<file path="src/rtl/axis_rr_write_arbiter_if.sv">
// Purpose : AXI-Stream bundle carrying LANES side-by-side streams (tdata/tstrb packed lane i at [i*W +: W]).
// Latency : none, wiring only.
// Backpressure: per-lane tready; the master modport drives payload/valid, the slave modport drives tready.
interface axis_rr_write_arbiter_if #(
    parameter int LANES      = 1,
    parameter int DATA_WIDTH = 32
);
    logic [LANES*DATA_WIDTH-1:0]     tdata;
    logic [LANES*(DATA_WIDTH/8)-1:0] tstrb;
    logic [LANES-1:0]                tvalid;
    logic [LANES-1:0]                tlast;
    logic [LANES-1:0]                tready;

    modport master (output tdata, output tstrb, output tvalid, output tlast, input tready);
    modport slave  (input tdata, input tstrb, input tvalid, input tlast, output tready);
endinterface

</file>
<file path="src/rtl/axis_rr_write_arbiter.sv">
// Purpose : packet-granular arbiter sharing one AXI-Stream write port among NUM_PORTS requesters.
// Latency : first beat 2 cycles (grant, then output register); following beats 1 cycle; 1 idle cycle per re-arbitration.
// Backpressure: granted port sees tready only while the one-deep output register is empty or draining.
//
// Ports: axis_aclk / axis_aresetn (async active-low); s_axis (slave, NUM_PORTS lanes of requesters);
//        m01_axis (master, single lane to the memory controller); grant_id (current/last grant); busy (packet in flight).
// Optional: define AXIS_ARB_FIXED_PRIO_EN for fixed priority (lowest index wins); default is round-robin.
module axis_rr_write_arbiter #(
    parameter int DATA_WIDTH = 32,
    parameter int NUM_PORTS  = 4,
    parameter int ID_WIDTH   = 2
) (
    input  logic                    axis_aclk,
    input  logic                    axis_aresetn,
    axis_rr_write_arbiter_if.slave  s_axis,
    axis_rr_write_arbiter_if.master m01_axis,
    output logic [ID_WIDTH-1:0]     grant_id,
    output logic                    busy
);
    localparam int STRB_WIDTH = DATA_WIDTH / 8;

    typedef enum logic {IDLE = 1'b0, XFER = 1'b1} state_t;

    state_t                  state_q, state_d;
    logic [ID_WIDTH-1:0]     grant_q, grant_d;
    logic [ID_WIDTH-1:0]     pick;
    logic                    pick_vld;
    logic [NUM_PORTS-1:0]    s_rdy;

    logic                    out_vld_q;
    logic [DATA_WIDTH-1:0]   out_dat_q;
    logic [STRB_WIDTH-1:0]   out_strb_q;
    logic                    out_last_q;

    logic                    slot_free;
    logic                    accept;
    logic                    g_vld;
    logic                    g_last;
    logic [DATA_WIDTH-1:0]   g_dat;
    logic [STRB_WIDTH-1:0]   g_strb;

`ifdef AXIS_ARB_FIXED_PRIO_EN
    // Lowest valid index wins; scanning downward lets the lowest overwrite.
    always_comb begin
        pick     = '0;
        pick_vld = 1'b0;
        for (int k = NUM_PORTS - 1; k >= 0; k--) begin
            if (s_axis.tvalid[k]) begin
                pick     = ID_WIDTH'(k);
                pick_vld = 1'b1;
            end
        end
    end
`else
    logic [ID_WIDTH-1:0] ptr_q, ptr_d;
    logic [ID_WIDTH-1:0] scan_idx;

    // Scan ptr+NUM_PORTS down to ptr+1 so the last hit is the first valid port after ptr.
    always_comb begin
        pick     = '0;
        pick_vld = 1'b0;
        scan_idx = '0;
        for (int k = NUM_PORTS; k >= 1; k--) begin
            scan_idx = ID_WIDTH'((int'(ptr_q) + k) % NUM_PORTS);
            if (s_axis.tvalid[scan_idx]) begin
                pick     = scan_idx;
                pick_vld = 1'b1;
            end
        end
    end

    // Pointer starts at the top port so port 0 wins the first arbitration after reset.
    always_ff @(posedge axis_aclk or negedge axis_aresetn) begin
        if (!axis_aresetn) begin
            ptr_q <= ID_WIDTH'(NUM_PORTS - 1);
        end else begin
            ptr_q <= ptr_d;
        end
    end
`endif

    // Granted-port mux.
    assign g_vld  = s_axis.tvalid[grant_q];
    assign g_last = s_axis.tlast[grant_q];
    assign g_dat  = s_axis.tdata[int'(grant_q) * DATA_WIDTH +: DATA_WIDTH];
    assign g_strb = s_axis.tstrb[int'(grant_q) * STRB_WIDTH +: STRB_WIDTH];

    // Output slot can take a beat when empty or when its content leaves this cycle.
    assign slot_free = ~out_vld_q | m01_axis.tready;
    assign accept    = (state_q == XFER) & g_vld & slot_free;

    always_comb begin
        state_d = state_q;
        grant_d = grant_q;
        s_rdy   = '0;
`ifndef AXIS_ARB_FIXED_PRIO_EN
        ptr_d   = ptr_q;
`endif
        case (state_q)
            IDLE: begin
                if (pick_vld) begin
                    state_d = XFER;
                    grant_d = pick;
`ifndef AXIS_ARB_FIXED_PRIO_EN
                    ptr_d   = pick;
`endif
                end
            end
            XFER: begin
                s_rdy[grant_q] = slot_free;
                // Grant is held through gaps until the tlast beat is taken.
                if (accept && g_last) begin
                    state_d = IDLE;
                end
            end
            default: state_d = IDLE;
        endcase
    end

    always_ff @(posedge axis_aclk or negedge axis_aresetn) begin
        if (!axis_aresetn) begin
            state_q <= IDLE;
            grant_q <= '0;
        end else begin
            state_q <= state_d;
            grant_q <= grant_d;
        end
    end

    // One-deep output register; accept-and-drain in one cycle reloads without a bubble.
    always_ff @(posedge axis_aclk or negedge axis_aresetn) begin
        if (!axis_aresetn) begin
            out_vld_q  <= 1'b0;
            out_dat_q  <= '0;
            out_strb_q <= '0;
            out_last_q <= 1'b0;
        end else if (accept) begin
            out_vld_q  <= 1'b1;
            out_dat_q  <= g_dat;
            out_strb_q <= g_strb;
            out_last_q <= g_last;
        end else if (m01_axis.tready) begin
            out_vld_q  <= 1'b0;
        end
    end

    assign s_axis.tready   = s_rdy;
    assign m01_axis.tvalid = out_vld_q;
    assign m01_axis.tdata  = out_dat_q;
    assign m01_axis.tstrb  = out_strb_q;
    assign m01_axis.tlast  = out_last_q;
    assign grant_id        = grant_q;
    assign busy            = (state_q == XFER);
endmodule

</file>
<file path="src/flat_wrapper.sv">
// flat-port wrapper written by rule: the top's interface ports become plain ports
module axis_rr_write_arbiter_flat 
#(
    parameter int DATA_WIDTH = 32,
    parameter int NUM_PORTS  = 4,
    parameter int ID_WIDTH   = 2
)
  (axis_aclk, axis_aresetn, grant_id, busy, s_axis_tdata, s_axis_tstrb, s_axis_tvalid, s_axis_tlast, s_axis_tready, m01_axis_tdata, m01_axis_tstrb, m01_axis_tvalid, m01_axis_tlast, m01_axis_tready);
  axis_rr_write_arbiter_if #(.LANES((4)), .DATA_WIDTH(DATA_WIDTH)) s_axis_i ();
  axis_rr_write_arbiter_if #(.LANES(1), .DATA_WIDTH(DATA_WIDTH)) m01_axis_i ();
  input  logic axis_aclk;
  input  logic axis_aresetn;
  output logic [ID_WIDTH-1:0] grant_id;
  output logic busy;
  input wire logic [$bits(s_axis_i.tdata)-1:0] s_axis_tdata;
  input wire logic [$bits(s_axis_i.tstrb)-1:0] s_axis_tstrb;
  input wire logic [$bits(s_axis_i.tvalid)-1:0] s_axis_tvalid;
  input wire logic [$bits(s_axis_i.tlast)-1:0] s_axis_tlast;
  output wire logic [$bits(s_axis_i.tready)-1:0] s_axis_tready;
  output wire logic [$bits(m01_axis_i.tdata)-1:0] m01_axis_tdata;
  output wire logic [$bits(m01_axis_i.tstrb)-1:0] m01_axis_tstrb;
  output wire logic [$bits(m01_axis_i.tvalid)-1:0] m01_axis_tvalid;
  output wire logic [$bits(m01_axis_i.tlast)-1:0] m01_axis_tlast;
  input wire logic [$bits(m01_axis_i.tready)-1:0] m01_axis_tready;
  assign s_axis_i.tdata = s_axis_tdata;
  assign s_axis_i.tstrb = s_axis_tstrb;
  assign s_axis_i.tvalid = s_axis_tvalid;
  assign s_axis_i.tlast = s_axis_tlast;
  assign s_axis_tready = s_axis_i.tready;
  assign m01_axis_tdata = m01_axis_i.tdata;
  assign m01_axis_tstrb = m01_axis_i.tstrb;
  assign m01_axis_tvalid = m01_axis_i.tvalid;
  assign m01_axis_tlast = m01_axis_i.tlast;
  assign m01_axis_i.tready = m01_axis_tready;
  axis_rr_write_arbiter #(.DATA_WIDTH(DATA_WIDTH), .NUM_PORTS(NUM_PORTS), .ID_WIDTH(ID_WIDTH)) u_core (.axis_aclk(axis_aclk), .axis_aresetn(axis_aresetn), .s_axis(s_axis_i), .m01_axis(m01_axis_i), .grant_id(grant_id), .busy(busy));
endmodule
</file>
<file path="config.mk">
export PLATFORM = ihp-sg13g2
export DESIGN_NAME = axis_rr_write_arbiter_flat
export DESIGN_NICKNAME = d
export VERILOG_FILES = /design/src/rtl/axis_rr_write_arbiter_if.sv /design/src/rtl/axis_rr_write_arbiter.sv /design/src/flat_wrapper.sv
export SDC_FILE = /design/constraint.sdc
export NUM_CORES = 1
export LEC_CHECK = 0
export ABC_CLOCK_PERIOD_IN_PS = 1800
export BUFFER_PORTS_ARGS = -buffer_cell sg13g2_buf_2
export CORE_MARGIN = 20
export CORE_UTILIZATION = 40
export DETAILED_ROUTE_END_ITERATION = 8
export GPL_ROUTABILITY_DRIVEN = 0
export MAX_ROUTING_LAYER = Metal4
export PLACE_DENSITY = 0.75
export SLEW_MARGIN = 20
export SYNTH_ARGS = -nofsm -noshare
export SYNTH_HDL_FRONTEND = slang
export SYNTH_SLANG_ARGS = --single-unit
</file>
<file path="constraint.sdc">
create_clock -name axis_aclk -period 1.8 [get_ports axis_aclk]
set_input_delay 0.18 -clock axis_aclk [delete_from_list [all_inputs] [get_ports axis_aclk]]
set_output_delay 0.18 -clock axis_aclk [all_outputs]
set_load 0.05 [all_outputs]
</file>
; ---- Word-level counts from Yosys, hierarchy flattened
; Cells that the tools add are included.
[op_classes]
addsub = 4
order_cmp = 6
shifts = 2
muxes = 28
bitwise = 6
n_reduce_logical = 4
[ops]
columns = cell, n
row1 = $shiftx 128x8->32, 1
row2 = $shiftx 16x5->4, 1
row3 = $lt 2x3->1 const B, 5
row4 = $mux 1, 15
row5 = $bmux 1 s2, 6
row6 = $mux 2, 4
row7 = $add 2x1->2 const B, 2
row8 = $add 2x2->2 const B, 2
row9 = $and 4x4->4, 1
row10 = $mux 4, 1
row11 = $and 1x1->1, 2
row12 = $demux 1 s2, 1
row13 = $ge 2x1->1 const B, 1
row14 = $logic_and 1x1->1, 2
row15 = $not 1->1, 2
row16 = $pmux 1 s2, 1
row17 = $reduce_and 2->1, 1
row18 = $reduce_bool 2->1, 1
row19 = $or 1x1->1, 1
[word_totals]
regBits = 43
out_inout_bits = 45

; ---- Logic depth before layout (Yosys ltp)
; Gate-level depths: netlist of the first run.
[depth]
ltp_word = 9
depth_mapped = 7
mapped_depth_nobuf = 4

; ---- Worst setup path before layout of the first run
; Ideal clock, no wire load.
[synth_path]
path_type = register to output
startpoint = reg u_core.grant_q[1], in the netlist u_core.grant_id[1]
endpoint = out s_axis_tready[2]
arrival_time_ns = 1.320
path_slack_ns = 0.300
stages_incl_launch_ff = 5
n_path_buf = 2
path_cell_list = dfrbpq_1 buf_8 buf_1 inv_1 nor3_1
[synth_via]
elab_chain_cells = 6
[synth_rtl]
columns = element, line_no
row1 = "start, declared", axis_rr_write_arbiter.sv:25  ; logic [ID_WIDTH-1:0] grant_q, grant_d;
row2 = "start signal, assigned", axis_rr_write_arbiter.sv:126  ; grant_q <= grant_d;
row3 = $lt 2x3->1 (implied by the code) or $ge 2x1->1 (tied branches), axis_rr_write_arbiter.sv:110  ; s_rdy[grant_q] = slot_free;
row4 = $logic_and 1x1->1 (implied by the code), axis_rr_write_arbiter.sv:110
row5 = $mux 1 (implied by the code), axis_rr_write_arbiter.sv:110
row6 = $demux 1 s2 (*), axis_rr_write_arbiter.sv:110
row7 = $and 4x4->4 (no line) (*), n/a
row8 = $mux 4 (*), axis_rr_write_arbiter.sv:99  ; case (state_q)
row9 = "end, declared", flat_wrapper.sv:19  ; output wire logic [$bits(s_axis_i.tready)-1:0] s_axis_tready;
; Every way passes the cells marked *; elsewhere a longest branch is shown, timed or not.

; ---- Final worst setup path of the first run
[layout_path]
startpoint = reg u_core.grant_q[0], in the netlist u_core.grant_id[0]
endpoint = reg u_core.out_dat_q[24], in the netlist u_core.m01_axis.tdata[24]
[layout_via]
elab_chain_cells = 4
[layout_rtl]
columns = element, line_no
row1 = "parallel branches: the longest is 4 deep, another holds $shiftx 128x8->32", n/a
row2 = "end signal, assigned", axis_rr_write_arbiter.sv:139  ; out_dat_q <= g_dat;
row3 = "end, declared", axis_rr_write_arbiter.sv:31  ; logic [DATA_WIDTH-1:0] out_dat_q;
; Several ways; the timed one is not identified. The select of a mux whose other input is x is not followed.
; A chain may end at the register's enable or synchronous reset.

==> results of run 1 <==
[layout make-up]
| class | count | share of cell area, % |
|---|---|---|
| Clock buffer | 9 | 1.93 |
| Multi-Input combinational cell | 110 | 36.2 |
| Timing Repair Buffer | 230 | 30.0 |
| Clock inverter | 5 | 0.401 |
| Sequential cell | 43 | 31.1 |
| Inverter | 6 | 0.481 |
[logic make-up after synthesis]
family | synth area share [%]
compound gates | 3.36
buf+inv | 5.06
flops | 43.9
mux | 43.7
simple gates | 3.97
[worst max-delay path, stage by stage (launching register included)]
cell and delay (ns):
dfrbpq_1 0.29, buf_1 0.24, buf_1 0.18, buf_1 0.25
mux4_1 0.19, mux2_1 0.11
[stage by stage]
step,total power (W),instance area (sq um)
2_1_floorplan,0.00470,4800
3_3_place_gp,0.00535,6630
3_5_place_dp,0.00541,6630
4_1_cts,0.00581,6780
5_1_grt,0.00602,6780
6_report,0.00575,6780
[report_power, final]
group	total [W]	switching (W)	internal (W)
Clock	0.000393	0.000202	0.000192
Sequential	0.00217	0.000192	0.00198
Combinational	0.00319	0.00161	0.00157
Total	0.00575	0.00201	0.00375
[cells in the final DEF, fill, tap and decap left out]
| cell type | count |
|---|---|
| buf_2 | 201 |
| dfrbpq_1 | 43 |
| mux4_1 | 38 |
| mux2_1 | 36 |
| buf_1 | 29 |
| inv_1 | 11 |
| buf_4 | 9 |
| nand2_1 | 5 |
| nor3_1 | 5 |
| a21oi_1 | 5 |
| o21ai_1 | 3 |
| a21o_1 | 3 |
| nand2b_1 | 2 |
| nor4_1 | 2 |
| or2_1 | 2 |
| a221oi_1 | 2 |
| a22oi_1 | 2 |
| nand3_1 | 1 |
| and2_1 | 1 |
| or3_1 | 1 |
| and3_1 | 1 |
| nor2_1 | 1 |
[flip-flops by register name (all words and copies together), names as in the netlist]
signal,cells
u_core.m01_axis.tdata,32
u_core.busy,1
u_core.m01_axis.tlast,1
u_core.m01_axis.tstrb,4
u_core.grant_id,2
u_core.ptr_q,2
u_core.m01_axis.tvalid,1
[per-layer routing]
metal / share of wire [%] / vias to the layer above / GRT usage, % / wire length [um]
Metal2: 50 / 1001 / 18.4 / 6790
Metal4: 0.69 / 0 / 0 / 94
Metal5: 0 / - / - / 0
Metal3: 49 / 22 / 14.1 / 6650
Metal1: - / 1227 / - / -
[cells in the mapped netlist]
master,count,area share [%]
o21ai_1,3,0.57
and2_1,1,0.19
nand2_1,5,0.76
buf_8,5,2.5
buf_4,2,0.60
buf_1,5,0.76
dfrbpq_1,43,44
nand2b_1,2,0.38
and3_1,1,0.26
a22oi_1,2,0.45
nand3_1,1,0.19
buf_2,3,0.57
mux4_1,38,30
nor4_1,2,0.45
or3_1,1,0.26
or2_1,2,0.38
inv_1,6,0.68
mux2_1,36,14
a221oi_1,2,0.60
a21o_1,3,0.79
a21oi_1,5,0.94
nor3_1,5,0.94
nor2_1,1,0.15
[how the worst min path moves through the flow]
stage | start | to | slack, ns
final | m01_axis_tready | u_core.m01_axis.tvalid | 0.18
after global routing | m01_axis_tready | u_core.m01_axis.tvalid | 0.18
after CTS | m01_axis_tready | u_core.m01_axis.tvalid | 0.17
after detailed placement | u_core.m01_axis.tlast | u_core.m01_axis.tlast | 0.28
after global placement | u_core.m01_axis.tlast | u_core.m01_axis.tlast | 0.28
after floorplan | axis_aresetn | u_core.busy | 0.28
==> run_results.csv, run 1 <==
group,metric,value,unit
timing,drv_fanout,0,
timing,maxSlewViolCount,0,
place,portBuffers,199,
floorplanning,start_util,41.6,%
timing,slew_headroom,88.2,%
cells_and_area,utilization,58.8,%
setup_path,crit_end,"u_core.m01_axis.tdata[24]",
timing,worst_pin_slew,0.296,ns
cts,clk_pin_slew,0.05,ns
cells_and_area,syn_to_final_growth,41.3,%
cells_and_area,drive_gt1_share,52.1,%
setup_path,rrSetupSlack,0.41,ns
timing,finalHoldViolCount,0,
cts,cts_tree,"done",
route,wl,13500,um
yosys,synth-seq-area-share,43.9,%
timing,layout_setup_ws,0.408,ns
yosys,yosys_warnings,1,
route,route.detailed.drc,0,
cells_and_area,multi_input_area,2450,sq um
yosys,synthesis.area,4800,sq um
setup_path,critical_path_required,1.91,ns
cts,h-tree-depth,3,
yosys,synth.distinct_cells,23,
yosys,syn_area_per_cell,27.6,sq um
pwr,p_per_area,848,nW/um^2
floorplanning,core,11500,sq um
cells_and_area,nFillCells,598,
route,dr_total_vias,2250,
route,antenna_left,0,
setup_path,crit_fanout,8,
outcome,status,"completed",
setup_path,startpoint,"u_core.grant_id[0]",
yosys,syn_nets,329,
cells_and_area,regArea,2110,sq um
cts,clockBufferDepth,2,
cts,clock_latency,0.22,ns
place,dp_slack,0.407,ns
timing,finClkSkew,0.00628,ns
floorplanning,dieArea,22400,sq um
setup_path,path_class,"reg2reg",
timing,post-route-min-period,1.39,ns
grt,grt_max_degree,9,
grt,antenna_found_initial,0,
route,routedWlPerCell,33.6,um
floorplanning,die_w,150,um
cts,cts_resized,0,
floorplanning,std_cell_rows,28,
cells_and_area,nNetsFinal,555,
yosys,ys_ff_latch,43,
pwr,leakage,348,nW
timing,fmax,719,MHz
grt,first_global_vias,2593,
place,dp_hpwl,12000,um
setup_path,setup.worst_path.end_class,"flop",
cts,cts_buffers,9,
floorplanning,num_io_pins,200,
setup_path,rr_worst_depth,5,
timing,holdWs,0.181,ns
cells_and_area,stdcell_count,403,
route,viasPerCell,5.58,
cts,hold_buffers,0,
place,dp.cells,389,
grt,overflow,0,
timing,rsz0062_at_grt,"false",
timing,fin_tns_setup,0,ns
worst_hold_path,hold_depth,3,
worst_hold_path,holdCritPathClass,"in2reg",
cells_and_area,num_antenna_cells,0,
timing,report.final.setup_viol,0,
setup_path,worstReg2RegEnd,"u_core.m01_axis.tdata[24]",
yosys,netlist_instances,174,
flow_run,cap_violations,0,
timing,period_share,77.3,%
setup_path,cp.arrival,1.50,ns
pwr,ir_worst_vdd,7.46,mV
setup_path,timing.rr.start,"u_core.grant_id[0]",
route,first_pass_iters,4,
cts,cts.sinks,43,
floorplanning,n_tap_cell,0,
grt,grt_usage,11.2,%
setup_path,critPathLaunchType,"flop",
route,drt_iter0_drc,67,
grt,grt_first_pass_wirelength,19200,um
cts,clockRootBuffer,"buf_4",
cts,post-cts-setup-buffers,0,
floorplanning,chipHeight,150,um
No activity file was read; power rests on OpenSTA's default activity.
==> run 2: changes to the inputs <==
--- a/config.mk
+++ b/config.mk
@@ -5,7 +5,7 @@
 export SDC_FILE = /design/constraint.sdc
 export NUM_CORES = 1
 export LEC_CHECK = 0
-export ABC_CLOCK_PERIOD_IN_PS = 1800
+export ABC_CLOCK_PERIOD_IN_PS = 1300
 export BUFFER_PORTS_ARGS = -buffer_cell sg13g2_buf_2
 export CORE_MARGIN = 20
 export CORE_UTILIZATION = 40
==> constraint.sdc (replaced) <==
create_clock -name axis_aclk -period 1.3 [get_ports axis_aclk]
set_input_delay 0.13 -clock axis_aclk [delete_from_list [all_inputs] [get_ports axis_aclk]]
set_output_delay 0.13 -clock axis_aclk [all_outputs]
set_load 0.05 [all_outputs]
==> run 2 against run 1 <==
Global-route usage about the same. Register-to-register slack got worse by 0.33 ns. Clock-buffer cell count unchanged. Utilization increased by 0.36 points. First-iteration DRC count decreased by 10%. Clock skew decreased by 0.0021 ns. Non-clock buffer count decreased by 1. Largest cell class unchanged. Critical path depth unchanged.
==> run_results.csv, run 2 (synthesis gave the netlist of run 1 again) <==
group,metric,value,unit
setup_path,timing.rr.start,"u_core.grant_id[1]",
cts,h-tree-depth,3,
floorplanning,num_io_pins,200,
setup_path,path_class,"reg2out",
cts,cts_buffers,9,
setup_path,crit_fanout,8,
place,portBuffers,199,
route,viasPerCell,5.56,
timing,maxSlewViolCount,0,
cts,cts.sinks,43,
setup_path,setup.worst_path.end_class,"output pin",
setup_path,startpoint,"u_core.grant_id[1]",
cells_and_area,final_cell_mix,"207 x buf_2, 43 x dfrbpq_1, 38 x mux4_1",
setup_path,crit_chain,"buf_8 -> buf_4 -> inv_1 -> nor3_1 -> buf_2",
route,dr_total_vias,2236,
cts,clockRootBuffer,"buf_4",
floorplanning,std_cell_rows,28,
grt,grt_first_pass_wirelength,19100,um
route,metal4WireLength,92,um
timing,finalHoldViolCount,0,
pwr,p_per_area,1180,nW/um^2
floorplanning,core,11500,sq um
timing,report.final.setup_viol,0,
route,antenna_left,0,
cells_and_area,num_antenna_cells,0,
cts,clock_latency,0.23,ns
timing,period_share,93.9,%
cts,hold_buffers,0,
cts,clockBufferDepth,2,
outcome,status,"completed",
floorplanning,chipHeight,150,um
floorplanning,start_util,41.6,%
grt,grt_max_degree,9,
route,wl,13800,um
timing,worst_pin_slew,0.282,ns
cells_and_area,final_common_cell,"buf_2",
route,routedWlPerCell,34.3,um
pwr,ir_worst_vdd,12.2,mV
timing,finClkSkew,0.00418,ns
pwr,leakage,344,nW
cells_and_area,syn_to_final_growth,42.1,%
flow_run,cap_violations,0,
cells_and_area,largest_reg_flops,32,
timing,drv_fanout,0,
grt,first_global_vias,2555,
floorplanning,die_w,150,um
grt,grt_usage,11.2,%
grt,overflow,0,
timing,slew_headroom,88.8,%
floorplanning,n_tap_cell,0,
pwr,p_total,0.00805,W
cts,clk_pin_slew,0.04,ns
cts,cts_tree,"done",
route,wl_metal2,7040,um
setup_path,cp_slowest_cell,"dfrbpq_1",
setup_path,cp.arrival,1.09,ns
worst_hold_path,holdCritPathClass,"in2async",
cells_and_area,nNetsFinal,554,
route,first_pass_iters,4,
setup_path,critPathMaxStageDelay,0.24,ns
setup_path,critPathLaunchType,"flop",
floorplanning,dieArea,22400,sq um
timing,fin_tns_setup,0,ns
setup_path,critical_path_required,1.17,ns
grt,antenna_found_initial,0,
route,route.metal3.wl,6660,um
timing,fmax,819,MHz
place,dp_hpwl,11900,um
cells_and_area,drive_gt1_share,54.7,%
timing,post-route-min-period,1.22,ns
route,route.detailed.drc,0,
route,drt_iter0_drc,60,
## run 2: cell count changes in the layout (fill, tap and decap cells not counted), sizes merged
cell | before | now
buf | 239 | 238
## run 2: repair_timing
action | in CTS | in global routing
setup endpoints to repair | 4 | 3
pin swaps | 0 | 0
setup buffers | 0 | 0
gates resized for setup | 3 | 3
## run 2: cell type report
cell class	count	area (sq um)
inverter	6	32.7
fill	602	4710
multi-input combinational	110	2450
timing repair buffer	229	2080
clock buffer	9	131
sequential	43	2110
clock inverter	5	27.2
## run 2: metrics by stage
stage	worst slack [ns]	instance area, sq um	util, %	cells	hold WS (ns)
2_1_floorplan	-0.150	4800	-	174	0.227
3_3_place_gp	0.119	6640	57.6	388	0.274
3_5_place_dp	0.0618	6640	57.6	388	0.276
4_1_cts	0.0130	6810	59.0	402	0.110
5_1_grt	-0.00186	6830	59.2	402	0.101
6_report	0.0788	6830	59.2	402	0.114
## run 2: routing by layer
layer | up-vias | share of wire, % | global-route usage, %
Metal2 | 993 | 51 | 18.9
Metal1 | 1219 | - | -
Metal3 | 24 | 48 | 13.8
Metal4 | 0 | 0.67 | 0
Metal5 | - | 0 | -
## run 2: critical path: cells and delay by family, from the launching register on
kind                   cells  cell delay, ns
and+or+nand+nor            1            0.11
DFF                        1            0.24
buffers and inverters      4            0.51
## run 2: worst paths after layout
check / slack, ns / cells past startpoint / to
worst max-delay path: 0.08 / 5 / s_axis_tready[3]
worst min-delay path: 0.11 / 1 / u_core.m01_axis.tdata[29]
worst max register to register: 0.08 / 4 / u_core.m01_axis.tdata[25]
worst min register to register: 0.28 / 2 / u_core.m01_axis.tlast
max in group asynchronous: 0.80 / 3 / u_core.m01_axis.tdata[12]
min in group axis_aclk: 0.13 / 3 / u_core.m01_axis.tvalid
## run 2: power breakdown
group,internal [W],switching (W)
clock network,0.000266,0.000296
registers,0.00274,0.000252
logic,0.00224,0.00226
total,0.00524,0.00281
==> run 3: changes to the inputs <==
--- a/config.mk
+++ b/config.mk
@@ -5,7 +5,7 @@
 export SDC_FILE = /design/constraint.sdc
 export NUM_CORES = 1
 export LEC_CHECK = 0
-export ABC_CLOCK_PERIOD_IN_PS = 1300
+export ABC_CLOCK_PERIOD_IN_PS = 1350
 export BUFFER_PORTS_ARGS = -buffer_cell sg13g2_buf_2
 export CORE_MARGIN = 20
 export CORE_UTILIZATION = 40
==> constraint.sdc (replaced) <==
create_clock -name axis_aclk -period 1.35 [get_ports axis_aclk]
set_input_delay 0.135 -clock axis_aclk [delete_from_list [all_inputs] [get_ports axis_aclk]]
set_output_delay 0.135 -clock axis_aclk [all_outputs]
set_load 0.05 [all_outputs]
==> run 3 against run 2 <==
Utilization increased by 0.14 points. Cell area grew 0.24%. Cell count increased by 1.5%. Combinational power fell by 4%. Critical path type is now reg2reg. Largest cell class unchanged. Highest routed layer unchanged.
==> run_results.csv, run 3 (synthesis gave the netlist of run 1 again) <==
group,metric,value,unit
outcome,status,"completed",
setup_path,crit_fanout,7,
place,dp_slack,0.0646,ns
cts,clk_pin_slew,0.05,ns
cts,clock_latency,0.22,ns
floorplanning,core,11500,sq um
grt,antenna_found_initial,0,
cts,cts_buffers,9,
cells_and_area,regArea,2110,sq um
route,routedWlPerCell,34.2,um
setup_path,critPathLaunchType,"flop",
setup_path,path_class,"reg2reg",
place,dp_hpwl,12200,um
floorplanning,num_io_pins,200,
cells_and_area,nNetsFinal,560,
setup_path,cp_slowest_cell,"buf_1",
floorplanning,chipHeight,150,um
route,antenna_left,0,
timing,holdWs,0.106,ns
floorplanning,dieArea,22400,sq um
cts,h-tree-depth,3,
timing,finClkSkew,0.00536,ns
setup_path,crit_top_cell,"buf_1",
cells_and_area,nFillCells,590,
cts,clockBufferDepth,2,
worst_hold_path,holdCritPathClass,"in2async",
setup_path,critPathMaxStageDelay,0.30,ns
place,dp.cells,394,
cts,cts_tree,"done",
timing,layout_setup_ws,0.0847,ns
floorplanning,die_w,150,um
cells_and_area,largest_reg_flops,32,
timing,drv_fanout,0,
setup_path,cp.arrival,1.38,ns
timing,period_share,93.7,%
grt,grt_max_degree,9,
cts,hold_buffers,0,
place,portBuffers,199,
floorplanning,start_util,41.6,%
cells_and_area,multi_input_area,2450,sq um
route,dr_total_vias,2306,
pwr,p_per_area,1130,nW/um^2
grt,overflow,0,
timing,post-route-min-period,1.27,ns
route,viasPerCell,5.65,
cts,clockRootBuffer,"buf_4",
flow_run,cap_violations,0,
cells_and_area,final_cell_mix,"204 x buf_2, 43 x dfrbpq_1, 38 x mux4_1",
route,wl,14000,um
floorplanning,std_cell_rows,28,
cells_and_area,stdcell_count,408,
timing,rsz0062_at_grt,"false",
cells_and_area,num_antenna_cells,0,
route,route.detailed.drc,0,
pwr,ir_worst_vdd,8.23,mV
grt,grt_first_pass_wirelength,19600,um
timing,worst_pin_slew,0.290,ns
timing,slew_headroom,88.4,%
floorplanning,n_tap_cell,0,
setup_path,critical_path_required,1.46,ns
route,first_pass_iters,4,
timing,report.final.setup_viol,0,
cells_and_area,syn_to_final_growth,42.5,%
timing,fmax,790,MHz
timing,maxSlewViolCount,0,
setup_path,crit_chain,"buf_1 -> buf_1 -> mux4_1 -> mux2_1",
route,drt_iter0_drc,118,
timing,finalHoldViolCount,0,
setup_path,setup.worst_path.end_class,"flop",
cells_and_area,final_common_cell,"buf_2",
grt,first_global_vias,2665,
cts,post-cts-setup-buffers,0,
cts,cts_resized,0,
grt,grt_usage,11.4,%
pwr,p_total,0.00772,W
cts,cts.sinks,43,
cells_and_area,drive_gt1_share,52.5,%
pwr,leakage,347,nW
## run 3: changes by cell type in the layout (fill, tap and decap cells not counted)
cell,previous run,this run
buf_2,207,204
buf_4,12,9
buf_1,18,30
## run 3: metrics by stage
stage	setup TNS, ns	instance area (sq um)	util, %
after floorplan	-0.250	4800	-
after global placement	0	6680	58.0
after detailed placement	0	6680	58.0
after CTS	0	6840	59.3
after global routing	0	6840	59.3
final	0	6840	59.3
## run 3: final timing paths
check	depth (start not counted)	slack, ns	endpoint	startpoint
hold / removal	1	0.11	u_core.m01_axis.tdata[3]	axis_aresetn
setup / recovery	4	0.08	u_core.m01_axis.tdata[31]	u_core.grant_id[1]
setup reg to reg	4	0.08	u_core.m01_axis.tdata[31]	u_core.grant_id[1]
min in group axis_aclk	3	0.14	u_core.m01_axis.tvalid	m01_axis_tready
hold reg to reg	2	0.29	u_core.m01_axis.tlast	u_core.m01_axis.tlast
max in group asynchronous	3	0.87	u_core.m01_axis.tlast	axis_aresetn
## run 3: metal layers
metal   track usage [%]  vias up  wire (um)
Metal1                -     1236          -
Metal5                -        -          0
Metal2             18.8     1048       7040
Metal3             14.3       22       6870
Metal4                0        0         62
## run 3: area by class of cell
cell class                 instances  share of cell area, %
clock inverter                     5                  0.398
timing repair buffer             235                   30.6
multi-input combinational        110                   35.9
clock buffer                       9                   1.91
sequential                        43                   30.8
inverter                           6                  0.477
## run 3: critical path, delay by kind of cell (launching register included)
family / cells / cell delay, ns
flops: 1 / 0.24
buf+inv: 2 / 0.49
mux: 2 / 0.42
## run 3: power by group
group | internal (W) | switching (W)
sequential | 0.00264 | 0.000243
clock | 0.000256 | 0.000286
combinational | 0.00212 | 0.00217
